==> config.mk <==
export PLATFORM = asap7
export DESIGN_NAME = fft_out_reorder_flat
export DESIGN_NICKNAME = d
export VERILOG_FILES = /design/src/rtl/fft_out_reorder_if.sv /design/src/rtl/fft_out_reorder.sv /design/src/flat_wrapper.sv
export SDC_FILE = /design/constraint.sdc
export NUM_CORES = 2
export LEC_CHECK = 0
export ABC_CLOCK_PERIOD_IN_PS = 340
export BUFFER_PORTS_ARGS = -buffer_cell BUFx2_ASAP7_75t_R
export CORE_MARGIN = 2
export CORE_UTILIZATION = 37
export CORNER = BC
export CTS_CLUSTER_DIAMETER = 8
export DETAILED_ROUTE_END_ITERATION = 6
export SYNTH_ARGS = -nofsm -noshare
export SYNTH_HDL_FRONTEND = slang
export SYNTH_SLANG_ARGS = --single-unit
==> constraint.sdc <==
# times in ps, capacitances in fF
create_clock -name clk -period 340 [get_ports clk]
set_input_delay 68 -clock clk [delete_from_list [all_inputs] [get_ports clk]]
set_output_delay 68 -clock clk [all_outputs]
set_load 2 [all_outputs]
==> src/rtl/fft_out_reorder_if.sv <==
// Stream bundle for fft_out_reorder: two-lane bit-reversed input side and
// natural-order output side, plus the sticky overflow flag.
interface fft_out_reorder_if #(
  parameter int BW    = 16,
  parameter int LOG2N = 6
);
  logic             in_valid;
  logic [BW-1:0]    inReal0;
  logic [BW-1:0]    inImag0;
  logic [BW-1:0]    inReal1;
  logic [BW-1:0]    inImag1;
  logic             in_ready;
  logic             out_valid;
  logic             out_ready;
  logic [BW-1:0]    outReal;
  logic [BW-1:0]    outImag;
  logic [LOG2N-1:0] out_index;
  logic             out_last;
  logic             overflow;

  modport master (
    output in_valid, inReal0, inImag0, inReal1, inImag1, out_ready,
    input  in_ready, out_valid, outReal, outImag, out_index, out_last, overflow
  );

  modport slave (
    input  in_valid, inReal0, inImag0, inReal1, inImag1, out_ready,
    output in_ready, out_valid, outReal, outImag, out_index, out_last, overflow
  );
endinterface

==> src/rtl/fft_out_reorder.sv <==
// Ping-pong reorder buffer: bit-reversed two-lane DIF output in, natural-order
// serial bins out. Pairs are written straight to their bin address.
module fft_out_reorder #(
  parameter int BW    = 16,
  parameter int LOG2N = 6
) (
  input  logic               clk,
  input  logic               nrst,
  fft_out_reorder_if.slave   bus
);
  localparam int N = 1 << LOG2N;

  typedef enum logic [1:0] {EMPTY, FILLING, FULL} buf_state_t;

  buf_state_t       st_q [2];
  buf_state_t       st_d [2];
  logic             wsel_q, wsel_d;
  logic             rsel_q, rsel_d;
  logic [LOG2N-2:0] wp_q, wp_d;
  logic [LOG2N-1:0] rp_q, rp_d;
  logic             ovf_q, ovf_d;

  logic [2*BW-1:0]  mem [2][N];
  logic [2*BW-1:0]  rd_word;
  logic [LOG2N-1:0] addr0, addr1;
  logic             in_ready, rd_valid, wr, rd;

  function automatic logic [LOG2N-1:0] bitrev(input logic [LOG2N-1:0] v);
    logic [LOG2N-1:0] r;
    for (int unsigned i = 0; i < LOG2N; i++) r[i] = v[LOG2N-1-i];
    return r;
  endfunction

  assign in_ready = (st_q[wsel_q] != FULL);
  assign rd_valid = (st_q[rsel_q] == FULL);
  assign wr       = bus.in_valid & in_ready;
  assign rd       = rd_valid & bus.out_ready;
  assign addr0    = bitrev({wp_q, 1'b0});
  assign addr1    = bitrev({wp_q, 1'b1});

  always_ff @(posedge clk or negedge nrst) begin
    if (!nrst) begin
      st_q[0] <= EMPTY;
      st_q[1] <= EMPTY;
      wsel_q  <= 1'b0;
      rsel_q  <= 1'b0;
      wp_q    <= '0;
      rp_q    <= '0;
      ovf_q   <= 1'b0;
    end else begin
      st_q    <= st_d;
      wsel_q  <= wsel_d;
      rsel_q  <= rsel_d;
      wp_q    <= wp_d;
      rp_q    <= rp_d;
      ovf_q   <= ovf_d;
    end
  end

  // A buffer is never written and read in the same cycle (FULL gates both),
  // so the write and read updates below touch disjoint buffer states.
  always_comb begin
    st_d   = st_q;
    wsel_d = wsel_q;
    rsel_d = rsel_q;
    wp_d   = wp_q;
    rp_d   = rp_q;
    ovf_d  = ovf_q | (bus.in_valid & ~in_ready);
    if (wr) begin
      if (st_q[wsel_q] == EMPTY) st_d[wsel_q] = FILLING;
      if (wp_q == '1) begin
        st_d[wsel_q] = FULL;
        wp_d         = '0;
        wsel_d       = ~wsel_q;
      end else begin
        wp_d = wp_q + 1'b1;
      end
    end
    if (rd) begin
      if (rp_q == '1) begin
        st_d[rsel_q] = EMPTY;
        rp_d         = '0;
        rsel_d       = ~rsel_q;
      end else begin
        rp_d = rp_q + 1'b1;
      end
    end
  end

  always_ff @(posedge clk) begin
    if (wr) begin
      mem[wsel_q][addr0] <= {bus.inReal0, bus.inImag0};
      mem[wsel_q][addr1] <= {bus.inReal1, bus.inImag1};
    end
  end

  // Outputs are masked by rd_valid so reset clears them at once and
  // uninitialised memory is never visible.
  assign rd_word       = mem[rsel_q][rp_q];
  assign bus.in_ready  = in_ready;
  assign bus.out_valid = rd_valid;
  assign bus.outReal   = rd_valid ? rd_word[2*BW-1:BW] : '0;
  assign bus.outImag   = rd_valid ? rd_word[BW-1:0]    : '0;
  assign bus.out_index = rd_valid ? rp_q : '0;
  assign bus.out_last  = rd_valid & (rp_q == '1);
  assign bus.overflow  = ovf_q;
endmodule

==> src/flat_wrapper.sv <==
// flat-port wrapper written by rule: the top's interface ports become plain ports
module fft_out_reorder_flat 
#(
  parameter int BW    = 16,
  parameter int LOG2N = 6
)
  (clk, nrst, bus_in_valid, bus_inReal0, bus_inImag0, bus_inReal1, bus_inImag1, bus_out_ready, bus_in_ready, bus_out_valid, bus_outReal, bus_outImag, bus_out_index, bus_out_last, bus_overflow);
  fft_out_reorder_if #(.BW(BW), .LOG2N(LOG2N)) bus_i ();
  input  logic clk;
  input  logic nrst;
  input wire logic [$bits(bus_i.in_valid)-1:0] bus_in_valid;
  input wire logic [$bits(bus_i.inReal0)-1:0] bus_inReal0;
  input wire logic [$bits(bus_i.inImag0)-1:0] bus_inImag0;
  input wire logic [$bits(bus_i.inReal1)-1:0] bus_inReal1;
  input wire logic [$bits(bus_i.inImag1)-1:0] bus_inImag1;
  input wire logic [$bits(bus_i.out_ready)-1:0] bus_out_ready;
  output wire logic [$bits(bus_i.in_ready)-1:0] bus_in_ready;
  output wire logic [$bits(bus_i.out_valid)-1:0] bus_out_valid;
  output wire logic [$bits(bus_i.outReal)-1:0] bus_outReal;
  output wire logic [$bits(bus_i.outImag)-1:0] bus_outImag;
  output wire logic [$bits(bus_i.out_index)-1:0] bus_out_index;
  output wire logic [$bits(bus_i.out_last)-1:0] bus_out_last;
  output wire logic [$bits(bus_i.overflow)-1:0] bus_overflow;
  assign bus_i.in_valid = bus_in_valid;
  assign bus_i.inReal0 = bus_inReal0;
  assign bus_i.inImag0 = bus_inImag0;
  assign bus_i.inReal1 = bus_inReal1;
  assign bus_i.inImag1 = bus_inImag1;
  assign bus_i.out_ready = bus_out_ready;
  assign bus_in_ready = bus_i.in_ready;
  assign bus_out_valid = bus_i.out_valid;
  assign bus_outReal = bus_i.outReal;
  assign bus_outImag = bus_i.outImag;
  assign bus_out_index = bus_i.out_index;
  assign bus_out_last = bus_i.out_last;
  assign bus_overflow = bus_i.overflow;
  fft_out_reorder #(.BW(BW), .LOG2N(LOG2N)) u_core (.clk(clk), .nrst(nrst), .bus(bus_i));
endmodule
# Word-level counts from Yosys, hierarchy flattened
# Memories as Yosys holds them, arrays and structs flattened.
# Cells that the tools add are included.
# word_totals
elab_cells	4178
ramBits	4096
output_inout_bits	42
in_bits	68
regBits	18
n_memories	1
# classes
n_mux	2079
n_reduce_logical	7
n_bitwise	2069
n_eq_ne	4
order_cmp	9
addsub	2
# memory_table
name	words	width	rd	rd_clocked_by_memory_dff	write_ports	line_no	rtl
u_core.mem	2	2048	1	0	1	fft_out_reorder.sv:23	logic [2*BW-1:0] mem [2][N];
# ops
cell	n
two-way mux 2048 bit	2
two-way mux 1 bit	2049
bitwise OR 1 bit	2049
demux 32 bit (select 6 bit)	2
binary-select mux 32 bit (select 6 bit)	1
two-way mux 32 bit	4
two-way mux 16 bit	2
two-way mux 4 bit	6
greater-or-equal comparator 7 bit, second input constant	3
two-way mux 2 bit	8
< comparator 7 x 1 -> 1 bit, second input constant	2
inverter 6 -> 7 bit	2
two-way mux 6 bit	2
inverter 5 -> 7 bit	1
adder 6 x 1 -> 6 bit, second input constant	1
equality test 6 bit, second input constant	1
adder 5 x 1 -> 5 bit, second input constant	1
equality test 5 bit, second input constant	1
two-way mux 5 bit	1
AND 1 bit	4
AND 2 bit	2
AND 4 bit	1
demux 2 bit (select 1 bit)	2
greater-or-equal comparator 2 bit, second input constant	2
other kinds (11)	21

# Logic depth before layout (Yosys ltp)
# logic_depth
word_depth	15
depth_mapped	10

# Least setup slack after synthesis
# OpenSTA, ideal clock, no wires.
# synth_path
path_kind	register to output
from	reg u_core.rp_q[0]
to	out bus_outImag[1]
stages_incl_launch_ff	10
t_arrival_ps	252.5
path_slack_ps	19.5
required_time_ps	272.0
cell_sequence	DFFASRHQNx1 > BUFx6f > BUFx3 > BUFx2 > BUFx2 > OA211x2 > OA21x2 > OR4x1 > AO33x2 > AO22x1
# synth_via
elab_chain_cells	5
# synth_lines
item	line_no	rtl
start, declared	fft_out_reorder.sv:20	logic [LOG2N-1:0] rp_q, rp_d;
start signal, assigned	fft_out_reorder.sv:55	rp_q <= rp_d;
inverter 6 -> 7 bit (implied by the code)	fft_out_reorder.sv:99	assign rd_word = mem[rsel_q][rp_q];
binary-select mux 32 bit (select 6 bit)	fft_out_reorder.sv:99	
two-way mux 32 bit (implied by the code) (2 in series)	fft_out_reorder.sv:99	
two-way mux 16 bit	fft_out_reorder.sv:103	assign bus.outImag = rd_valid ? rd_word[BW-1:0] : '0;
end, declared	flat_wrapper.sv:20	output wire logic [$bits(bus_i.outImag)-1:0] bus_outImag;
# Every way passes these cells. The select of a mux whose other input is x is not followed.

# Final worst setup path
# layout_path
from	reg u_core.rsel_q
to	out bus_outReal[5]
# layout_via
elab_chain_cells	6
elab_cells_between_ends	10
# layout_lines
item	line_no	rtl
start, declared	fft_out_reorder.sv:18	logic rsel_q, rsel_d;
start signal, assigned	fft_out_reorder.sv:53	rsel_q <= rsel_d;
parallel branches: the longest is 5 deep, another holds memory read (2 x 2048 bit)	--	
two-way mux 16 bit (*)	fft_out_reorder.sv:102	assign bus.outReal = rd_valid ? rd_word[2*BW-1:BW] : '0;
end, declared	flat_wrapper.sv:19	output wire logic [$bits(bus_i.outReal)-1:0] bus_outReal;
# Mark *: on every way between the ends. The select of a mux whose other input is x is not followed.

==> results.md <==
- The synthesized design spends more area on one cell type than any other, namely DFFHQNx1_ASAP7_75t_R.
- The clock tree from TritonCTS is done.
- The final number of hold-violating endpoints came to 0.
- The worst-case clock buffer depth is 4.
- The worst setup path is launched from a flip-flop.
- The via count of the first global-routing pass is around 170k.
- The clock arrives with 11.5 ps of skew.
- The post-synth design cell area is about 2700 um^2.
- The total setup violations reported at the end of the flow is 40.
- Among all cell types in the netlist, the one instantiated most often is AO21x1_ASAP7_75t_R.
- After synthesis, flip-flops and latches occupy 43.8% of the total area.
- The floorplan has around 320 rows.
- The detailed-routed wire length on M4 is ~9.3 mm.
- In this run the biggest area consumer among cell types represents ~44% of the synthesized area.
- The worst hold path passes through 4 cells.
- In the post-synthesis netlist, the biggest area contributors are DFFHQNx1_ASAP7_75t_R (44%), AO21x1_ASAP7_75t_R (13%), NOR2x1_ASAP7_75t_R (13%).
- After the first detailed-routing iteration, the DRC count stood at 5108.
- The worst pin sits at a relative slew slack of between 10% and 20%.
- Setup slack on the worst reg-to-reg path comes out at about 13 ps.
- Clock tree synthesis inserted a total of 300 buffers.
- The measured slew at the worst slew-check pin is about 270 ps.
- For this run, the total global-route usage over all layers was measured as a little under an eighth.
- In this run the static leakage power is between 2000 and 2500 nW.
- The startpoint identified for the worst hold timing path is bus_inReal0[3].
- The number of placed I/O pins is 110.
- After the last flow step, the layout net total stands at approximately 22000.
- The antenna diode count is 0.
- The routability congestion estimate from global placement is about 0.59.
- Subtracting the final worst setup slack from the clock period gives between 500 and 600 ps.
- The H-tree generated during clock tree synthesis spans 5 levels.
- The average via count per standard cell is about 8.5.
- Counting distinct cell types in the post-synthesis netlist gives 35.
- The detailed-route via count is 200000.
- The cell depth of the worst flop-to-flop path is 14.
- The maximum fanout along the worst path is 40.
- The global-route wire length before repair is about 110 mm.
- The floorplan step defined a die boundary enclosing between 8000 and 9000 um^2.
- The number of remaining DRC errors is 0.
- The total grt overflow is 0.
- The synthesized flop and latch total is ~4100.
- The tree is rooted in a BUFx24_ASAP7_75t_R.
- For the worst-skew pair, the clock arrives at the later sink with an insertion delay of between 100 and 150 ps.
- The final setup TNS is -6556 ps.
- In the final routing, the length of wire on M2 measures 31.6 mm.
- In this run the critical register-to-register path is launched from u_core.rsel_q.
- The post-detailed-placement half-perimeter wirelength is between 50 and 60 mm.
- For the worst setup path, the data required time is about 270 ps.
- The endpoint identified for the worst register-to-register timing path is u_core.st_q[1].
- The synthesized area divided by synthesized cell count is 0.124 um^2.
- For this configuration, the core starts out at a cell density of 37.1%.
- The worst hold path terminates at u_core.mem[1][1043].
- The floorplan step set the die height to roughly 90 um.
- The total area inside the core boundary comes to ~7400 um^2.
- The post-route netlist has roughly a quarter of its cells at a drive strength greater than 1.
- The startpoint-to-endpoint class of the critical path is reg -> out.
- The run finished, with violations left.
- The power density relative to cell area is approximately 27000 nW/um^2.
- After synthesis, the most frequently instantiated cells are AO21x1_ASAP7_75t_R (4145), DFFHQNx1_ASAP7_75t_R (4096), NOR2x1_ASAP7_75t_R (3980).
- The final reports fail on setup timing.
- The detail route stage leaves a number of antenna-violating nets equal to 0.
- For this run, the number of Yosys warnings is 1.
- Across all setup checks in the final design, the least slack found is -191 ps.
- STA classifies the critical path endpoint as a primary output.
- The clock sink count is 4114.
- Hold timing on the final database bottoms out at a slack of between 15 and 20 ps.
- Buffers placed on the I/O ports in this run total around 110.
- For this run, the leading register cell type out of synthesis is DFFHQNx1_ASAP7_75t_R.
- The number of pins with negative max-slew slack in the final report is 0.
- The pin count of the biggest net entering global routing is between 60 and 70.
- Compared with the post-synthesis result, the final layout area differs by 11.1%.
- The path type of the worst min-delay path is in -> reg.
- Setup repair after global routing could not meet its margin everywhere.
- Across the run, the number of max-cap violations was 0.
- VDD sags by at most 14.5 mV.
- The horizontal die dimension is 90.1 um.
- In the synthesized netlist the async set-or-reset flop fraction comes to 0.438%.
- After detailed routing, the average wire length per cell comes to 3.55 um.
- The worst path uses 156% of the clock period.
- After clock tree synthesis, the clock-pin slew on the worst setup and hold paths is 20 ps.
- The detailed-routing iteration count for the pre-antenna-repair pass is 6.
- The M3 routed wirelength is 40.9 mm.
- Summed over all layers, the routed wires come to ~84 mm.
- The gate count after technology mapping is ~22000.
- The data arrival at the endpoint of the critical path is about 460 ps.
- Derived from the worst setup path, the maximum achievable clock frequency is 1880 MHz.
cell families after synthesis:
logic type / share of synthesized area [%]
AOI/OAI and AO/OA: 25.1
and+or+nand+nor: 22.0
buffers and inverters: 9.12
DFF: 43.8
xor gates and xnor gates: 0.0409
other: 0.00159
flip-flops by register name, indices dropped and copies added (netlist names):
register,count
u_core.st_q,4
u_core.bus.overflow,1
u_core.rp_q,6
u_core.rsel_q,1
u_core.wsel_q,1
u_core.wp_q,5
u_core.mem,4096
report_power, final:
| part | internal (W) | switching, W |
|---|---|---|
| Sequential | 0.0245 | 0.00253 |
| Clock | 0.0137 | 0.00857 |
| Combinational | 0.0166 | 0.0151 |
| Total | 0.0548 | 0.0262 |
worst max-delay path by stage:
stage | start | endpoint | slack [ps] | depth (start not counted)
6_report | u_core.rsel_q | bus_outReal[5] | -191 | 11
5_1_grt | u_core.rsel_q | bus_outReal[4] | -208 | 12
4_1_cts | u_core.rsel_q | bus_outImag[9] | -207 | 12
3_5_place_dp | u_core.rsel_q | bus_outReal[4] | -80 | 12
3_3_place_gp | u_core.rp_q[0] | bus_outReal[0] | -84 | 11
2_1_floorplan | u_core.rp_q[0] | bus_outImag[1] | 20 | 9
placed cells by master, fill, tap and decap left out, types with 13 or more instances in the layout:
| master | instances |
|---|---|
| OR2x2_ASAP7_75t_R | 72 |
| DFFHQNx1_ASAP7_75t_R | 4096 |
| OR3x1_ASAP7_75t_R | 16 |
| BUFx2_ASAP7_75t_R | 311 |
| NOR2x1_ASAP7_75t_R | 3978 |
| CKINVDCx11_ASAP7_75t_R | 14 |
| CKINVDCx10_ASAP7_75t_R | 14 |
| BUFx12f_ASAP7_75t_R | 108 |
| INVx5_ASAP7_75t_R | 13 |
| CKINVDCx9p33_ASAP7_75t_R | 16 |
| AND2x2_ASAP7_75t_R | 120 |
| DFFASRHQNx1_ASAP7_75t_R | 18 |
| AND2x4_ASAP7_75t_R | 46 |
| AND3x4_ASAP7_75t_R | 34 |
| OR4x1_ASAP7_75t_R | 375 |
| OAI21x1_ASAP7_75t_R | 70 |
| INVx3_ASAP7_75t_R | 23 |
| AO21x1_ASAP7_75t_R | 4141 |
| AO32x1_ASAP7_75t_R | 76 |
| AOI21x1_ASAP7_75t_R | 40 |
| BUFx24_ASAP7_75t_R | 322 |
| NAND2x1_ASAP7_75t_R | 1984 |
| BUFx3_ASAP7_75t_R | 958 |
| OA21x2_ASAP7_75t_R | 584 |
| BUFx4f_ASAP7_75t_R | 80 |
| TIEHIx1_ASAP7_75t_R | 18 |
| OR5x1_ASAP7_75t_R | 88 |
| INVx6_ASAP7_75t_R | 16 |
| BUFx12_ASAP7_75t_R | 18 |
| INVx1_ASAP7_75t_R | 1955 |
| BUFx6f_ASAP7_75t_R | 625 |
| INVx8_ASAP7_75t_R | 20 |
| AO33x2_ASAP7_75t_R | 44 |
| AND3x1_ASAP7_75t_R | 56 |
| OA211x2_ASAP7_75t_R | 1938 |
| AO221x1_ASAP7_75t_R | 60 |
routing by layer:
layer | global-route usage [%] | vias to the layer above | part of all wire, %
M7 | 0 | - | 0.0048
M6 | 0 | 2 | 0.0072
M5 | 1.74 | 12 | 2.3
M4 | 3.00 | 1030 | 11
M3 | 24.5 | 12200 | 49
M2 | 27.4 | 114000 | 38
M1 | - | 73100 | -
critical path, cell delays in order (launching register included):
cell and delay (ps):
DFFASRHQNx1_ASAP7_75t_R 48, BUFx6f_ASAP7_75t_R 21, INVx8_ASAP7_75t_R 9, BUFx3_ASAP7_75t_R 17, BUFx12f_ASAP7_75t_R 14, OA211x2_ASAP7_75t_R 52, AO21x1_ASAP7_75t_R 19, AO221x1_ASAP7_75t_R 23
OA21x2_ASAP7_75t_R 17, AO32x1_ASAP7_75t_R 28, AO32x2_ASAP7_75t_R 38, BUFx3_ASAP7_75t_R 21
final cells by class:
cell class | count | area, um^2
tap | 1116 | 32.5
inverter | 1960 | 86.0
sequential | 4114 | 1200
timing repair inverter | 1 | 0.0875
clock inverter | 168 | 43.9
clock buffer | 376 | 148
tie | 18 | 0.787
timing repair buffer | 2061 | 235
fill | 34400 | 4340
multi-input combinational | 13800 | 1300
repair_timing:
| action | 4_1_cts | 5_1_grt |
|---|---|---|
| pin swaps | 62 | 57 |
| gates resized for setup | 390 | 85 |
| hold endpoints to repair | 1563 | 0 |
| hold buffers | 216 | 0 |
| cloned | 23 | 16 |
| setup buffers | 88 | 43 |
| setup endpoints to repair | 46 | 40 |
metrics by stage:
step | cells | util, % | setup WS, ps | power [W] | area (um^2)
2_1_floorplan | 22100 | - | 19.5 | 0.0506 | 2740
3_3_place_gp | 22700 | 37.9 | -83.5 | 0.0571 | 2800
3_5_place_dp | 22700 | 37.9 | -79.8 | 0.0571 | 2800
4_1_cts | 23500 | 41.1 | -207 | 0.0804 | 3040
5_1_grt | 23600 | 41.2 | -208 | 0.0827 | 3050
6_report | 23600 | 41.2 | -191 | 0.0810 | 3050
(Power assumes the default switching activity.)
